--- src/rtl/adc_sample_sequencer_if.sv ---
// adc_sample_sequencer_if: ADC conversion handshake bundle
// adc_req  request from sequencer, held until adc_rdy is seen high
// adc_rst  active-high ADC reset pulse from sequencer
// adc_rdy  4-phase acknowledge from ADC
// adc_dat  ADC sample, valid while adc_rdy is high
// master = sequencer side, slave = ADC side
interface adc_sample_sequencer_if;
  logic       adc_req;
  logic       adc_rst;
  logic       adc_rdy;
  logic [7:0] adc_dat;
  modport master (output adc_req, output adc_rst, input adc_rdy, input adc_dat);
  modport slave (input adc_req, input adc_rst, output adc_rdy, output adc_dat);
endinterface

--- src/rtl/adc_sample_sequencer.sv ---
// adc_sample_sequencer: periodic ADC sampler with 4-phase handshake and timestamps
// clk, reset   clock and asynchronous active-high reset
// i_start      one-cycle pulse that begins a capture run (ignored while busy)
// i_stop       one-cycle pulse that ends a capture run
// i_divisor    sample period in clk cycles, latched on accepted start (0 acts as 1)
// adc          handshake interface, master side
// o_smp_valid  one-cycle strobe for o_smp_data/o_smp_time
// o_smp_data   last captured sample
// o_smp_time   timestamp of last captured sample
// o_busy       high whenever not idle
// o_overrun    sticky: a sample tick arrived during a handshake and was dropped
// o_err        sticky: ADC handshake timeout
// Optional macro ADC_SAMPLE_SEQUENCER_TIMEOUT_EN adds the request watchdog;
// without it REQ waits forever and o_err is tied low.
module adc_sample_sequencer #(
  parameter int RST_CYCLES     = 4,
  parameter int TIMEOUT_CYCLES = 64
) (
  input  logic                          clk,
  input  logic                          reset,
  input  logic                          i_start,
  input  logic                          i_stop,
  input  logic [15:0]                   i_divisor,
  adc_sample_sequencer_if.master        adc,
  output logic                          o_smp_valid,
  output logic [7:0]                    o_smp_data,
  output logic [31:0]                   o_smp_time,
  output logic                          o_busy,
  output logic                          o_overrun,
  output logic                          o_err
);
  if (RST_CYCLES < 1 || RST_CYCLES > 255 || TIMEOUT_CYCLES < 1) begin : g_bad_cfg
    $error("adc_sample_sequencer: parameter out of range");
  end
  typedef enum logic [2:0] {IDLE, ADC_RST, WAIT_TICK, REQ, WAIT_LOW} state_t;
  state_t      r_state;
  logic [15:0] r_period;
  logic [15:0] r_tick_cnt;
  logic [7:0]  r_rst_cnt;
  logic [31:0] r_ts;
  logic [31:0] r_time;
  logic [7:0]  r_data;
  logic        r_req;
  logic        r_rst;
  logic        r_armed;
  logic        r_stop_pend;
  logic        r_valid;
  logic        r_overrun;
  logic        w_run;
  logic        w_tick;
  logic        w_ack;
  logic        w_timeout;
  logic        w_accept;
  assign w_run    = r_state inside {WAIT_TICK, REQ, WAIT_LOW};
  assign w_tick   = w_run && r_tick_cnt == 16'd1;
  // a capture needs adc_rdy to have been seen low since the request rose
  assign w_ack    = r_state == REQ && adc.adc_rdy && r_armed;
  assign w_accept = r_state == IDLE && i_start && !i_stop;
`ifdef ADC_SAMPLE_SEQUENCER_TIMEOUT_EN
  localparam int TW = $clog2(TIMEOUT_CYCLES + 1);
  logic [TW-1:0] r_to_cnt;
  logic          r_err;
  assign w_timeout = r_state == REQ && !w_ack && r_to_cnt == TW'(TIMEOUT_CYCLES - 1);
  assign o_err     = r_err;
  // REQ is always entered from WAIT_TICK, so the counter is back at 0 on entry
  always_ff @(posedge clk or posedge reset)
    if (reset) begin
      r_to_cnt <= '0;
      r_err    <= 1'b0;
    end else begin
      r_to_cnt <= r_state == REQ ? r_to_cnt + 1'b1 : '0;
      r_err    <= w_accept ? 1'b0 : r_err | w_timeout;
    end
`else
  assign w_timeout = 1'b0;
  assign o_err     = 1'b0;
`endif
  always_ff @(posedge clk or posedge reset)
    if (reset) begin
      r_state     <= IDLE;
      r_period    <= '0;
      r_tick_cnt  <= '0;
      r_rst_cnt   <= '0;
      r_ts        <= '0;
      r_time      <= '0;
      r_data      <= '0;
      r_req       <= 1'b0;
      r_rst       <= 1'b0;
      r_armed     <= 1'b0;
      r_stop_pend <= 1'b0;
      r_valid     <= 1'b0;
      r_overrun   <= 1'b0;
    end else begin
      r_valid <= 1'b0;
      if (r_state != IDLE) r_ts <= r_ts + 32'd1;
      if (w_run) r_tick_cnt <= w_tick ? r_period : r_tick_cnt - 16'd1;
      if (w_tick && r_state != WAIT_TICK) r_overrun <= 1'b1;
      case (r_state)
        IDLE: if (w_accept) begin
          r_state     <= ADC_RST;
          r_rst       <= 1'b1;
          r_rst_cnt   <= 8'(RST_CYCLES - 1);
          r_period    <= i_divisor == 16'd0 ? 16'd1 : i_divisor;
          r_ts        <= '0;
          r_overrun   <= 1'b0;
          r_stop_pend <= 1'b0;
        end
        ADC_RST: if (i_stop) begin
          r_state <= IDLE;
          r_rst   <= 1'b0;
        end else if (r_rst_cnt == 8'd0) begin
          r_state    <= WAIT_TICK;
          r_rst      <= 1'b0;
          r_tick_cnt <= r_period;
        end else r_rst_cnt <= r_rst_cnt - 8'd1;
        WAIT_TICK: if (i_stop) r_state <= IDLE;
        else if (w_tick) begin
          r_state <= REQ;
          r_req   <= 1'b1;
          r_armed <= !adc.adc_rdy;
        end
        REQ: begin
          if (i_stop) r_stop_pend <= 1'b1;
          if (!adc.adc_rdy) r_armed <= 1'b1;
          if (w_ack) begin
            r_state <= WAIT_LOW;
            r_req   <= 1'b0;
            r_data  <= adc.adc_dat;
            r_time  <= r_ts;
            r_valid <= 1'b1;
          end else if (w_timeout) begin
            r_req     <= 1'b0;
            r_state   <= r_stop_pend || i_stop ? IDLE : ADC_RST;
            r_rst     <= !(r_stop_pend || i_stop);
            r_rst_cnt <= 8'(RST_CYCLES - 1);
          end
        end
        WAIT_LOW: begin
          if (i_stop) r_stop_pend <= 1'b1;
          if (!adc.adc_rdy) r_state <= r_stop_pend || i_stop ? IDLE : WAIT_TICK;
        end
        default: r_state <= IDLE;
      endcase
    end
  assign adc.adc_req = r_req;
  assign adc.adc_rst = r_rst;
  assign o_smp_valid = r_valid;
  assign o_smp_data  = r_data;
  assign o_smp_time  = r_time;
  assign o_busy      = r_state != IDLE;
  assign o_overrun   = r_overrun;
endmodule
--- src/flat_wrapper.sv ---
// flat-port wrapper written by rule: the top's interface ports become plain ports
module adc_sample_sequencer_flat 
#(
  parameter int RST_CYCLES     = 4,
  parameter int TIMEOUT_CYCLES = 64
)
  (clk, reset, i_start, i_stop, i_divisor, o_smp_valid, o_smp_data, o_smp_time, o_busy, o_overrun, o_err, adc_adc_req, adc_adc_rst, adc_adc_rdy, adc_adc_dat);
  adc_sample_sequencer_if adc_i ();
  input  logic clk;
  input  logic reset;
  input  logic i_start;
  input  logic i_stop;
  input  logic [15:0] i_divisor;
  output logic o_smp_valid;
  output logic [7:0] o_smp_data;
  output logic [31:0] o_smp_time;
  output logic o_busy;
  output logic o_overrun;
  output logic o_err;
  output wire logic [$bits(adc_i.adc_req)-1:0] adc_adc_req;
  output wire logic [$bits(adc_i.adc_rst)-1:0] adc_adc_rst;
  input wire logic [$bits(adc_i.adc_rdy)-1:0] adc_adc_rdy;
  input wire logic [$bits(adc_i.adc_dat)-1:0] adc_adc_dat;
  assign adc_adc_req = adc_i.adc_req;
  assign adc_adc_rst = adc_i.adc_rst;
  assign adc_i.adc_rdy = adc_adc_rdy;
  assign adc_i.adc_dat = adc_adc_dat;
  adc_sample_sequencer #(.RST_CYCLES(RST_CYCLES), .TIMEOUT_CYCLES(TIMEOUT_CYCLES)) u_core (.clk(clk), .reset(reset), .i_start(i_start), .i_stop(i_stop), .i_divisor(i_divisor), .adc(adc_i), .o_smp_valid(o_smp_valid), .o_smp_data(o_smp_data), .o_smp_time(o_smp_time), .o_busy(o_busy), .o_overrun(o_overrun), .o_err(o_err));
endmodule
--- config.mk ---
export PLATFORM = asap7
export DESIGN_NAME = adc_sample_sequencer_flat
export DESIGN_NICKNAME = d
export VERILOG_FILES = /design/src/rtl/adc_sample_sequencer_if.sv /design/src/rtl/adc_sample_sequencer.sv /design/src/flat_wrapper.sv
export SDC_FILE = /design/constraint.sdc
export NUM_CORES = 1
export LEC_CHECK = 0
export ABC_AREA = 1
export ABC_CLOCK_PERIOD_IN_PS = 890
export BUFFER_PORTS_ARGS = -buffer_cell BUFx2_ASAP7_75t_R
export CORE_ASPECT_RATIO = 0.5
export CORE_MARGIN = 1.2
export CORE_UTILIZATION = 50
export CORNER = WC
export DETAILED_ROUTE_END_ITERATION = 8
export GPL_ROUTABILITY_DRIVEN = 0
export HOLD_SLACK_MARGIN = 15.0
export PLACE_DENSITY = 0.75
export SKIP_LAST_GASP = 1
export SYNTH_ARGS = -nofsm -noshare
export SYNTH_HDL_FRONTEND = slang
export SYNTH_SLANG_ARGS = --single-unit
--- constraint.sdc ---
# times in ps, capacitances in fF
create_clock -name clk -period 890 [get_ports clk]
set_clock_uncertainty 15 [all_clocks]
set_input_delay 178 -clock clk [delete_from_list [all_inputs] [get_ports clk]]
set_output_delay 178 -clock clk [all_outputs]
set_load 3 [all_outputs]
# == Word level (Yosys, flattened, before mapping) ==
# Cells that the tools add are included.
# totals
register_bits,121
latch_bits,0
mem_bits_rw,0
romBits,0
in_bits,29
output_inout_bits,46
elab_cells,101
n_memories,0
# op_classes
n_addsub,3
multipliers,0
div_mod_pow,0
magnitude_cmp,0
eq_ne,17
n_shift,0
n_mux,42
bitwise,0
n_reduce_logical,26
# ops
operator,n
two-way mux 16 bit,6
two-way mux 32 bit,3
adder 32 x 1 -> 32 bit (second input constant),1
two-way mux 8 bit,3
two-way mux 3 bit,7
equality test 16 x 1 -> 1 bit (second input constant),1
logical NOT 16 bit,1
two-way mux 1 bit,16
case mux 8 bit (2 select lines),1
subtractor 16 x 1 -> 16 bit (second input constant),1
case mux 3 bit (5 select lines),1
AND reduction 4 bit,3
inequality test 2 bit (second input constant),5
inequality test 3 x 2 -> 1 bit (second input constant),3
logical NOT 8 bit,1
inequality test 2 x 1 -> 1 bit (second input constant),4
case mux 1 bit (2 select lines),4
subtractor 8 x 1 -> 8 bit (second input constant),1
equality test 3 x 2 -> 1 bit (second input constant),2
logical AND 1 bit,6
AND reduction 3 bit,2
nonzero test 2 bit,3
nonzero test 3 bit,2
AND reduction 5 bit,1
other kinds (8),10

# == Logic depth before layout (Yosys ltp) ==
# Gate-level depths: netlist of run 1.
# logic_depth
ltp_word,8
depth_mapped,9
mapped_depth_nobuf,9

# == Worst setup path after synthesis of run 1 ==
# OpenSTA, ideal clock, no wires.
# synth_timing
kind,reg2reg
from,reg u_core.r_rst_cnt[0]
to,reg u_core.r_tick_cnt[2]
setup_ps,35.7
arrival_time_ps,440.8
required_time_ps,839.3
path_slack_ps,398.6
path_stages_with_launch,10
n_path_buf,0
period_less_slack_ps,491.4
path_cell_list,DFFASRHQNx1 > NAND2x2 > NOR2x2 > NAND3x2 > NOR2x2 > NAND2x2 > INVx3 > AOI21x1 > NAND2x2 > NAND2x2
# synth_between
elab_chain_len,4
# synth_lines
item,line_no,text
from (decl),adc_sample_sequencer.sv:39,logic [7:0] r_rst_cnt;
from (signal assigned),adc_sample_sequencer.sv:102,r_rst_cnt <= 8'(RST_CYCLES - 1);
from (signal assigned),adc_sample_sequencer.sv:115,end else r_rst_cnt <= r_rst_cnt - 8'd1;
from (signal assigned),adc_sample_sequencer.sv:135,r_rst_cnt <= 8'(RST_CYCLES - 1);
logical NOT 8 bit,adc_sample_sequencer.sv:111,end else if (r_rst_cnt == 8'd0) begin
two-way mux 16 bit,adc_sample_sequencer.sv:111,
two-way mux 16 bit,adc_sample_sequencer.sv:108,ADC_RST: if (i_stop) begin
two-way mux 16 bit,adc_sample_sequencer.sv:98,case (r_state)
to (signal assigned),adc_sample_sequencer.sv:96,if (w_run) r_tick_cnt <= w_tick ? r_period : r_tick_cnt - 16'd1;
to (signal assigned),adc_sample_sequencer.sv:114,r_tick_cnt <= r_period;
to (decl),adc_sample_sequencer.sv:38,logic [15:0] r_tick_cnt;
# No other way between the ends.
# A chain may end at the register's enable or synchronous reset.

# == Final worst setup path of run 1 ==
# layout_timing
from,reg u_core.r_state[1]
to,out o_busy
# layout_between
elab_chain_len,1
# layout_lines
item,line_no,text
from (decl),adc_sample_sequencer.sv:36,state_t r_state;
from (signal assigned),adc_sample_sequencer.sv:133,r_state <= r_stop_pend || i_stop ? IDLE : ADC_RST;
from (signal assigned),adc_sample_sequencer.sv:140,if (!adc.adc_rdy) r_state <= r_stop_pend || i_stop ? IDLE : WAIT_TICK;
nonzero test 3 bit,adc_sample_sequencer.sv:150,assign o_busy = r_state != IDLE;
to (decl),flat_wrapper.sv:17,output logic o_busy;
# No other way between the ends.

==> run metrics, run 1 <==
status completed; latest clock arrival within the worst-skew pair 123 ps; Die H 12.3 um; CTS Root Cell BUFx4; FP Rows 36; HPWL after detailed placement 1290 um; DR iter-0 viols 175; post-synthesis sequential area ratio 0.464; switching portion of total power 0.376; largest family of logic cells by synthesized area simple AND/OR/NAND/NOR gates; Via density 6.52; type of the tightest min-delay check register to register; Final min period 697 ps; Worst R2R Start u_core.r_state[1]; P_int 0.371 mW; FF+latch area 45.9 um^2; Setup TNS 0 ps; Area Growth Syn to Fin 16.5%; type of destination of the critical path output port; DRC errors left 0; port bufs 73; #FFs+latches synth 121; die area 275 um^2; vias in the first global route 6246; Post-CTS Setup Inserts 0; Max-Cap Viols 0; Synth Instances 725; Rel. slew slack 0.166; Initial Util 0.513; dominant cell type by area after synthesis DFFASRHQNx1; yosys warns 1; Clock Pin Slew Worst Setup and Hold Paths 21 ps; most frequent cells in the layout DFFASRHQNx1, TIEHIx1, INVx1; Layout Nets 945; slowest cell delay on critical path 116 ps; IO Count 75; CTS Buffer Depth 2; Avg Inst Size Synth 0.136 um^2; Ant. Diodes 0; Vias 6512; drt pass-1 iters 3; Synth cell types 34; total wire length 1750 um; Hold Path Sink u_core.r_rst_cnt[6]; R2R depth 7; Sink Count 121; GRT Overall Usage 0.0816; Reg2Reg Setup Slack 230 ps; Slew @ Worst Pin 267 ps; CTS H-Tree Depth 4; Clk pwr share 0.230; crit path launch type register; CP cell instances NAND2x1 > NOR2x1 > INVx1 > BUFx2; Design Power 0.595 mW; synth top area cells DFFASRHQNx1, NOR2x1, NAND2x1; Max Freq 1430 MHz; Crit path max-delay family buffers and inverters; Required @ worst endpoint 697 ps; core footprint 193 um^2; endpoints failing hold 0; post-synthesis compound-gate area fraction 0.177; Simple-Gate Fraction of Synth Area 0.270; share of the synthesized area in the top cell type 0.464; Final Setup Violations 0; CP Data Arrival Time 504 ps; FF-to-FF End u_core.r_rst_cnt[1]; share of cells above drive strength 1 0.184; first-pass GRT wire length 2970 um; multi-input logic area 45.3 um^2; CTS tree built; Critical-path top delay cell DFFASRHQNx1; Lkg Pwr 1070 nW; cts repair resizes 0; peak supply drop 1.63 mV; synthesized cell area 98.8 um^2; Worst Hold Depth 1; Final Cycle Share 0.783; Pins Over Slew Limit 0; largest net degree at the start of global routing 89; P_sw 0.224 mW; WL/cell 1.75 um; Logic pwr share 0.402; CTS Buf Count 17; sequential power share 0.368; critical path class register to output port; GRT overflow 0; Bufs and invs on worst path 2; hold_sp u_core.r_rst_cnt[6]; Crit Path Max Fanout 11; Die Wd 22.3 um; post-synthesis adder-cell area fraction 0; post-route ant nets 0; pwr/cell area 5170 nW/um^2; post-synthesis xor/xnor area fraction 0.0114; Fill cells 1024; Post-CTS Hold Fix Bufs 0; unrepaired setup endpoints after global routing false
[state kept, by name, summed over array words and instances, names as in the netlist]
| signal | cells |
|---|---|
| u_core.o_smp_time | 32 |
| u_core.r_ts | 32 |
| u_core.r_period | 16 |
| u_core.r_tick_cnt | 16 |
| u_core.o_smp_data | 8 |
| u_core.r_rst_cnt | 8 |
| u_core.r_state | 3 |
| u_core.adc.adc_req | 1 |
| u_core.adc.adc_rst | 1 |
| u_core.o_overrun | 1 |
| u_core.o_smp_valid | 1 |
| u_core.r_armed | 1 |
| u_core.r_stop_pend | 1 |
[worst max-delay path by stage]
stage / startpoint / to / slack [ps] / cells after the start
6_report: u_core.r_state[1] / o_busy / 193 / 4
5_1_grt: u_core.r_state[1] / o_busy / 165 / 4
4_1_cts: u_core.r_state[1] / o_busy / 189 / 4
3_5_place_dp: u_core.r_state[1] / u_core.r_rst_cnt[1] / 236 / 7
3_3_place_gp: u_core.r_state[1] / u_core.r_rst_cnt[0] / 257 / 7
2_1_floorplan: reset / u_core.adc.adc_req / 124 / 1
[cell usage after synthesis, drive strengths merged]
cell / number
OA211: 2
NOR2: 117
AND2: 22
AND3: 32
OA21: 16
NAND3: 13
OR2: 2
AOI211: 1
OAI21: 44
AO31: 1
AND4: 1
AOI21: 24
OR4: 4
AOI22: 5
NOR3: 6
OR3: 9
AO32: 1
NAND2: 76
XOR2: 5
TIEHI: 1
AO21: 64
XNOR2: 2
DFFASRHQN: 121
BUF: 26
TIELO: 1
INV: 123
OAI22: 6
[final cells by class]
| cell class | instances | share of cell area |
|---|---|---|
| sequential | 121 | 0.399 |
| multi-input combinational | 453 | 0.394 |
| timing repair buffer | 78 | 0.0509 |
| inverter | 123 | 0.0478 |
| tie | 122 | 0.0464 |
| clock buffer | 25 | 0.0410 |
| tap | 72 | 0.0182 |
| clock inverter | 5 | 0.00342 |
[power groups by stage]
stage | combinational (mW) | clock [mW] | sequential (mW)
finish | 0.240 | 0.137 | 0.219
global route | 0.254 | 0.143 | 0.223
CTS | 0.242 | 0.138 | 0.219
detailed placement | 0.241 | 0 | 0.221
global placement | 0.238 | 0 | 0.220
floorplan | 0.200 | 0 | 0.217
[metal layers]
metal / track usage / up-vias / wire length [um]
M5: 0.0217 / 0 / 63
M1: - / 2544 / -
M2: 0.179 / 3596 / 686
M7: 0 / - / 0
M4: 0.0230 / 71 / 117
M3: 0.173 / 301 / 886
M6: 0 / 0 / 0
[per-stage QoR]
step	cell area, um^2	hold slack, ps	setup WS [ps]	utilization	cells
after floorplan	104	63.8	124	-	845
after CTS	115	67.7	189	0.597	999
after global routing	115	64.1	165	0.597	999
final	115	67.2	193	0.597	999
after global placement	110	67.1	257	0.571	969
after detailed placement	110	68.7	236	0.571	969
[kinds of logic (layout without fill, tap and decap cells)]
kind of cell	count (synthesis)	in the layout
other	2	122
buffers and inverters	149	231
XOR/XNOR	7	7
AND/OR/NAND/NOR	282	282
AO/OA/AOI/OAI	164	164
flip-flops	121	121
Note: power is estimated with default switching activity, not from simulation.
==> inputs of run 2 (changes only) <==
--- a/config.mk
+++ b/config.mk
@@ -6,7 +6,7 @@
 export NUM_CORES = 1
 export LEC_CHECK = 0
 export ABC_AREA = 1
-export ABC_CLOCK_PERIOD_IN_PS = 890
+export ABC_CLOCK_PERIOD_IN_PS = 710
 export BUFFER_PORTS_ARGS = -buffer_cell BUFx2_ASAP7_75t_R
 export CORE_ASPECT_RATIO = 0.5
 export CORE_MARGIN = 1.2
==> constraint.sdc (replaced) <==
# times in ps, capacitances in fF
create_clock -name clk -period 710 [get_ports clk]
set_clock_uncertainty 15 [all_clocks]
set_input_delay 142 -clock clk [delete_from_list [all_inputs] [get_ports clk]]
set_output_delay 142 -clock clk [all_outputs]
set_load 3 [all_outputs]
==> run metrics, run 2 (synthesized netlist as in run 1, its figures left out) <==
vias in the first global route 6449 (+3.3%); CP cell instances NAND2x1 > NOR2x1 > INVx1 > BUFx2 > BUFx2; GRT overflow 0 (unchanged); WL/cell 1.77 um (+0.95%); port bufs 73 (unchanged); GRT Overall Usage 0.0829 (+0.00134); CTS Buffer Depth 2 (unchanged); share of cells above drive strength 1 0.187 (+0.00263); Required @ worst endpoint 553 ps (-144 ps); core footprint 193 um^2 (unchanged); cts repair resizes 0 (unchanged); Final Worst Setup Slack 62.2 ps (-131 ps); Pins Over Slew Limit 0 (unchanged); CTS Buf Count 17 (unchanged); peak supply drop 2.37 mV (+46%); unrepaired setup endpoints after global routing false; Max Freq 1540 MHz; largest net degree at the start of global routing 84 (-5.6%); Die H 12.3 um (unchanged); CTS tree built; Max-Cap Viols 0 (unchanged); Vias 6573 (+0.94%); Die Wd 22.3 um (unchanged); type of the tightest min-delay check input port to register; Post-CTS Hold Fix Bufs 0 (unchanged); most frequent cells in the layout DFFASRHQNx1, TIEHIx1, INVx1; post-route ant nets 0 (unchanged); CTS H-Tree Depth 4 (unchanged); Rel. slew slack 0.107 (-0.0583); Final Cycle Share 0.912; die area 275 um^2 (unchanged); HPWL after detailed placement 1280 um (-1.1%); type of destination of the critical path output port; CTS Root Cell BUFx4; CP Data Arrival Time 491 ps (-13 ps); drt pass-1 iters 3 (unchanged); FP Rows 36 (unchanged); Layout Nets 946 (+0.11%); most frequent CP cell BUFx2; Design Power 0.764 mW (+28%); Crit Path Max Fanout 7 (-4); Slew @ Worst Pin 286 ps (+18.6 ps); Setup TNS 0 ps (unchanged); post-layout util 0.601 (+0.00341); IO Count 75 (unchanged); Post-CTS Setup Inserts 0 (unchanged); endpoints failing hold 0 (unchanged); Critical-path top delay cell DFFASRHQNx1; DR iter-0 viols 139 (-21%); Via density 6.56 (+0.63%); crit path launch type register; Sink Count 121 (unchanged); total wire length 1780 um (+1.3%); Lkg Pwr 1090 nW (+1.1%); slowest cell delay on critical path 117 ps (about the same); Final Setup Violations 0 (unchanged); first-pass GRT wire length 3010 um (+1.6%); status completed; Ant. Diodes 0 (unchanged); Clock Pin Slew Worst Setup and Hold Paths 22 ps (about the same); DRC errors left 0 (unchanged); Final min period 648 ps; pwr/cell area 6600 nW/um^2 (+28%); Initial Util 0.513 (unchanged); Setup WS pre-CTS 130 ps (-106 ps); critical path class register to output port; Area Growth Syn to Fin 17.2%; latest clock arrival within the worst-skew pair 126 ps (+3 ps)
[run 2: critical path: cells and delay by family (launching register included)]
family                 cells  cell delay (ps)
AND/OR/NAND/NOR            2               82
buffers and inverters      3              165
flip-flops                 1              117
[run 2: layout make-up]
type | count | area [um^2]
well taps | 72 | 2.10
fillers | 1028 | 76.9
flip-flops and latches | 121 | 45.9
inverters | 123 | 5.51
repair buffers | 79 | 5.92
multi-input cells | 453 | 45.3
clock buffers | 30 | 5.54
clock inverters | 2 | 0.160
tie cells | 122 | 5.34
[run 2: metrics by stage]
stage / cell area, um^2 / hold slack (ps) / instances
after global placement: 110 / 67.6 / 970
after floorplan: 104 / 63.8 / 845
after CTS: 116 / 31.2 / 1002
final: 116 / 33.2 / 1002
after detailed placement: 110 / 66.6 / 970
after global routing: 116 / 26.4 / 1002
[run 2: metal layers]
metal / up-vias / GRT usage / routed length, um
M2: 3652 / 0.181 / 691
M7: - / 0 / 0
M6: 0 / 0 / 0
M1: 2547 / - / -
M4: 71 / 0.0240 / 124
M3: 303 / 0.173 / 891
M5: 0 / 0.0271 / 67
[run 2: report_power, final]
part / switching [mW] / internal, mW / total (mW)
clock network: 0.0626 / 0.125 / 0.188
logic: 0.167 / 0.134 / 0.301
registers: 0.0517 / 0.223 / 0.275
total: 0.281 / 0.482 / 0.764
[run 2: final timing paths]
path,to,startpoint,depth (start not counted),slack [ps]
setup / recovery,o_busy,u_core.r_state[1],5,62
hold / removal,u_core.r_period[5],i_divisor[5],2,33
setup reg to reg,u_core.r_rst_cnt[2],u_core.r_state[1],7,122
hold reg to reg,u_core.r_rst_cnt[6],u_core.r_rst_cnt[6],1,66
max in group asynchronous,u_core.r_tick_cnt[4],reset,3,433
min in group asynchronous,u_core.o_smp_time[11],reset,2,59
==> inputs of run 3 (changes only) <==
--- a/config.mk
+++ b/config.mk
@@ -10,12 +10,12 @@
 export BUFFER_PORTS_ARGS = -buffer_cell BUFx2_ASAP7_75t_R
 export CORE_ASPECT_RATIO = 0.5
 export CORE_MARGIN = 1.2
-export CORE_UTILIZATION = 50
+export CORE_UTILIZATION = 28
 export CORNER = WC
 export DETAILED_ROUTE_END_ITERATION = 8
 export GPL_ROUTABILITY_DRIVEN = 0
 export HOLD_SLACK_MARGIN = 15.0
-export PLACE_DENSITY = 0.75
+export PLACE_DENSITY = 0.5
 export SKIP_LAST_GASP = 1
 export SYNTH_ARGS = -nofsm -noshare
 export SYNTH_HDL_FRONTEND = slang
==> run metrics, run 3 (synthesized netlist as in run 1, its figures left out) <==
Sink Count 121 (unchanged); Pins Over Slew Limit 0 (unchanged); IO Count 75 (unchanged); post-layout util 0.346 (-0.255); Die H 15.7 um (+27%); type of destination of the critical path output port; Setup crit start u_core.r_state[2]; Placed Area 112 um^2 (+1.5%); Final Setup Violations 0 (unchanged); Slew @ Worst Pin 262 ps (-23.6 ps); Setup TNS 0 ps (unchanged); largest net degree at the start of global routing 82 (-2.4%); Worst R2R Start u_core.r_rst_cnt[0]; unrepaired setup endpoints after global routing false; latest clock arrival within the worst-skew pair 114 ps (-12 ps); type of the tightest min-delay check input port to register; Lkg Pwr 1130 nW (+4.0%); FP Rows 48 (+33%); Max-Cap Viols 0 (unchanged); Required @ worst endpoint 553 ps (about the same); post-route ant nets 0 (unchanged); Layout Nets 948 (+0.21%); core footprint 344 um^2 (+78%); CTS Buf Count 17 (unchanged); Vias 6470 (-1.6%); first-pass GRT wire length 3170 um (+5.4%); GRT Overall Usage 0.0549 (-0.0280); Hold WS 45.4 ps (+12.2 ps); CTS tree built; WL/cell 1.84 um (+4.0%); critical path class register to output port; Max Freq 1630 MHz (+5.7%); Post-CTS Setup Inserts 0 (unchanged); Area Growth Syn to Fin 20.3%; hold_sp adc_adc_dat[1]; Initial Util 0.287 (-0.225); crit path launch type register; CTS Buffer Depth 2 (unchanged); Via density 6.14 (-6.3%); total wire length 1940 um (+9.3%); Clock Pin Slew Worst Setup and Hold Paths 18 ps (-4 ps); Post-CTS Hold Fix Bufs 0 (unchanged); die area 454 um^2 (+65%); DR iter-0 viols 110 (-21%); Final Cell Area 119 um^2 (+2.7%); HPWL after detailed placement 1410 um (+10%); Rel. slew slack 0.181 (+0.0739); peak supply drop 1.83 mV (-23%); CTS H-Tree Depth 4 (unchanged); Die Wd 29.0 um (+30%); most frequent cells in the layout DFFASRHQNx1, TIEHIx1, INVx1; port bufs 73 (unchanged); Ant. Diodes 0 (unchanged); share of cells above drive strength 1 0.189 (+0.00174); endpoints failing hold 0 (unchanged); GRT overflow 0 (unchanged); pwr/cell area 6810 nW/um^2 (+3.2%); Final min period 613 ps (-35.0 ps); DRC errors left 0 (unchanged); status completed; Final Cycle Share 0.863 (-0.0493); CTS Root Cell BUFx8; CP Data Arrival Time 456 ps (-35 ps); cts repair resizes 0 (unchanged); vias in the first global route 6193 (-4.0%); Crit Path Max Fanout 12 (+5); drt pass-1 iters 3 (unchanged)
==> run 3: cell types whose count changed in the layout (fill, tap and decap cells not counted), sizes merged <==
cell  change
BUF       -4
INV       +6
==> run 3: final timing paths <==
| check | end | slack (ps) | cells past startpoint |
|---|---|---|---|
| setup / recovery | o_busy | 97 | 5 |
| hold / removal | u_core.o_smp_data[1] | 45 | 2 |
| setup reg to reg | u_core.r_tick_cnt[2] | 132 | 8 |
| hold reg to reg | u_core.r_tick_cnt[13] | 64 | 1 |
| max in group asynchronous | u_core.r_tick_cnt[6] | 447 | 3 |
| min in group asynchronous | u_core.r_stop_pend | 71 | 2 |
==> run 3: metal layers <==
metal	wire (um)	vias up	global-route usage	share of wire
M7	0	-	0	0
M6	0	0	0	0
M5	81	0	0.0183	0.042
M4	101	89	0.0190	0.052
M3	918	203	0.105	0.47
M2	839	3627	0.127	0.43
M1	-	2551	-	-
==> run 3: area by class of cell <==
type / instances / area, um^2
fill: 1701 / 225
sequential: 121 / 45.9
multi-input combinational: 453 / 45.3
clock buffer: 24 / 6.44
timing repair buffer: 81 / 6.15
inverter: 123 / 5.51
tie: 122 / 5.34
tap: 121 / 3.53
clock inverter: 8 / 0.685
==> run 3: stage by stage <==
stage                     total power [mW]  cells  setup slack, ps
after floorplan                      0.523    845              219
after global placement               0.581   1021              142
after CTS                            0.818   1053             89.6
after detailed placement             0.583   1021              138
after global routing                 0.845   1053             73.3
final                                0.810   1053             97.2
==> run 3: where the power goes <==
| group | leakage (nW) | internal, mW | switching (mW) |
|---|---|---|---|
| clock | 150 | 0.154 | 0.0774 |
| sequential | 267 | 0.224 | 0.0521 |
| combinational | 714 | 0.134 | 0.167 |
==> run 3: worst max-delay path, stage by stage, from the launching register on <==
cell and delay (ps):
DFFASRHQNx1 113, NAND2x1 52, NOR2x1 28, INVx1 24, BUFx2 64, BUFx2 56
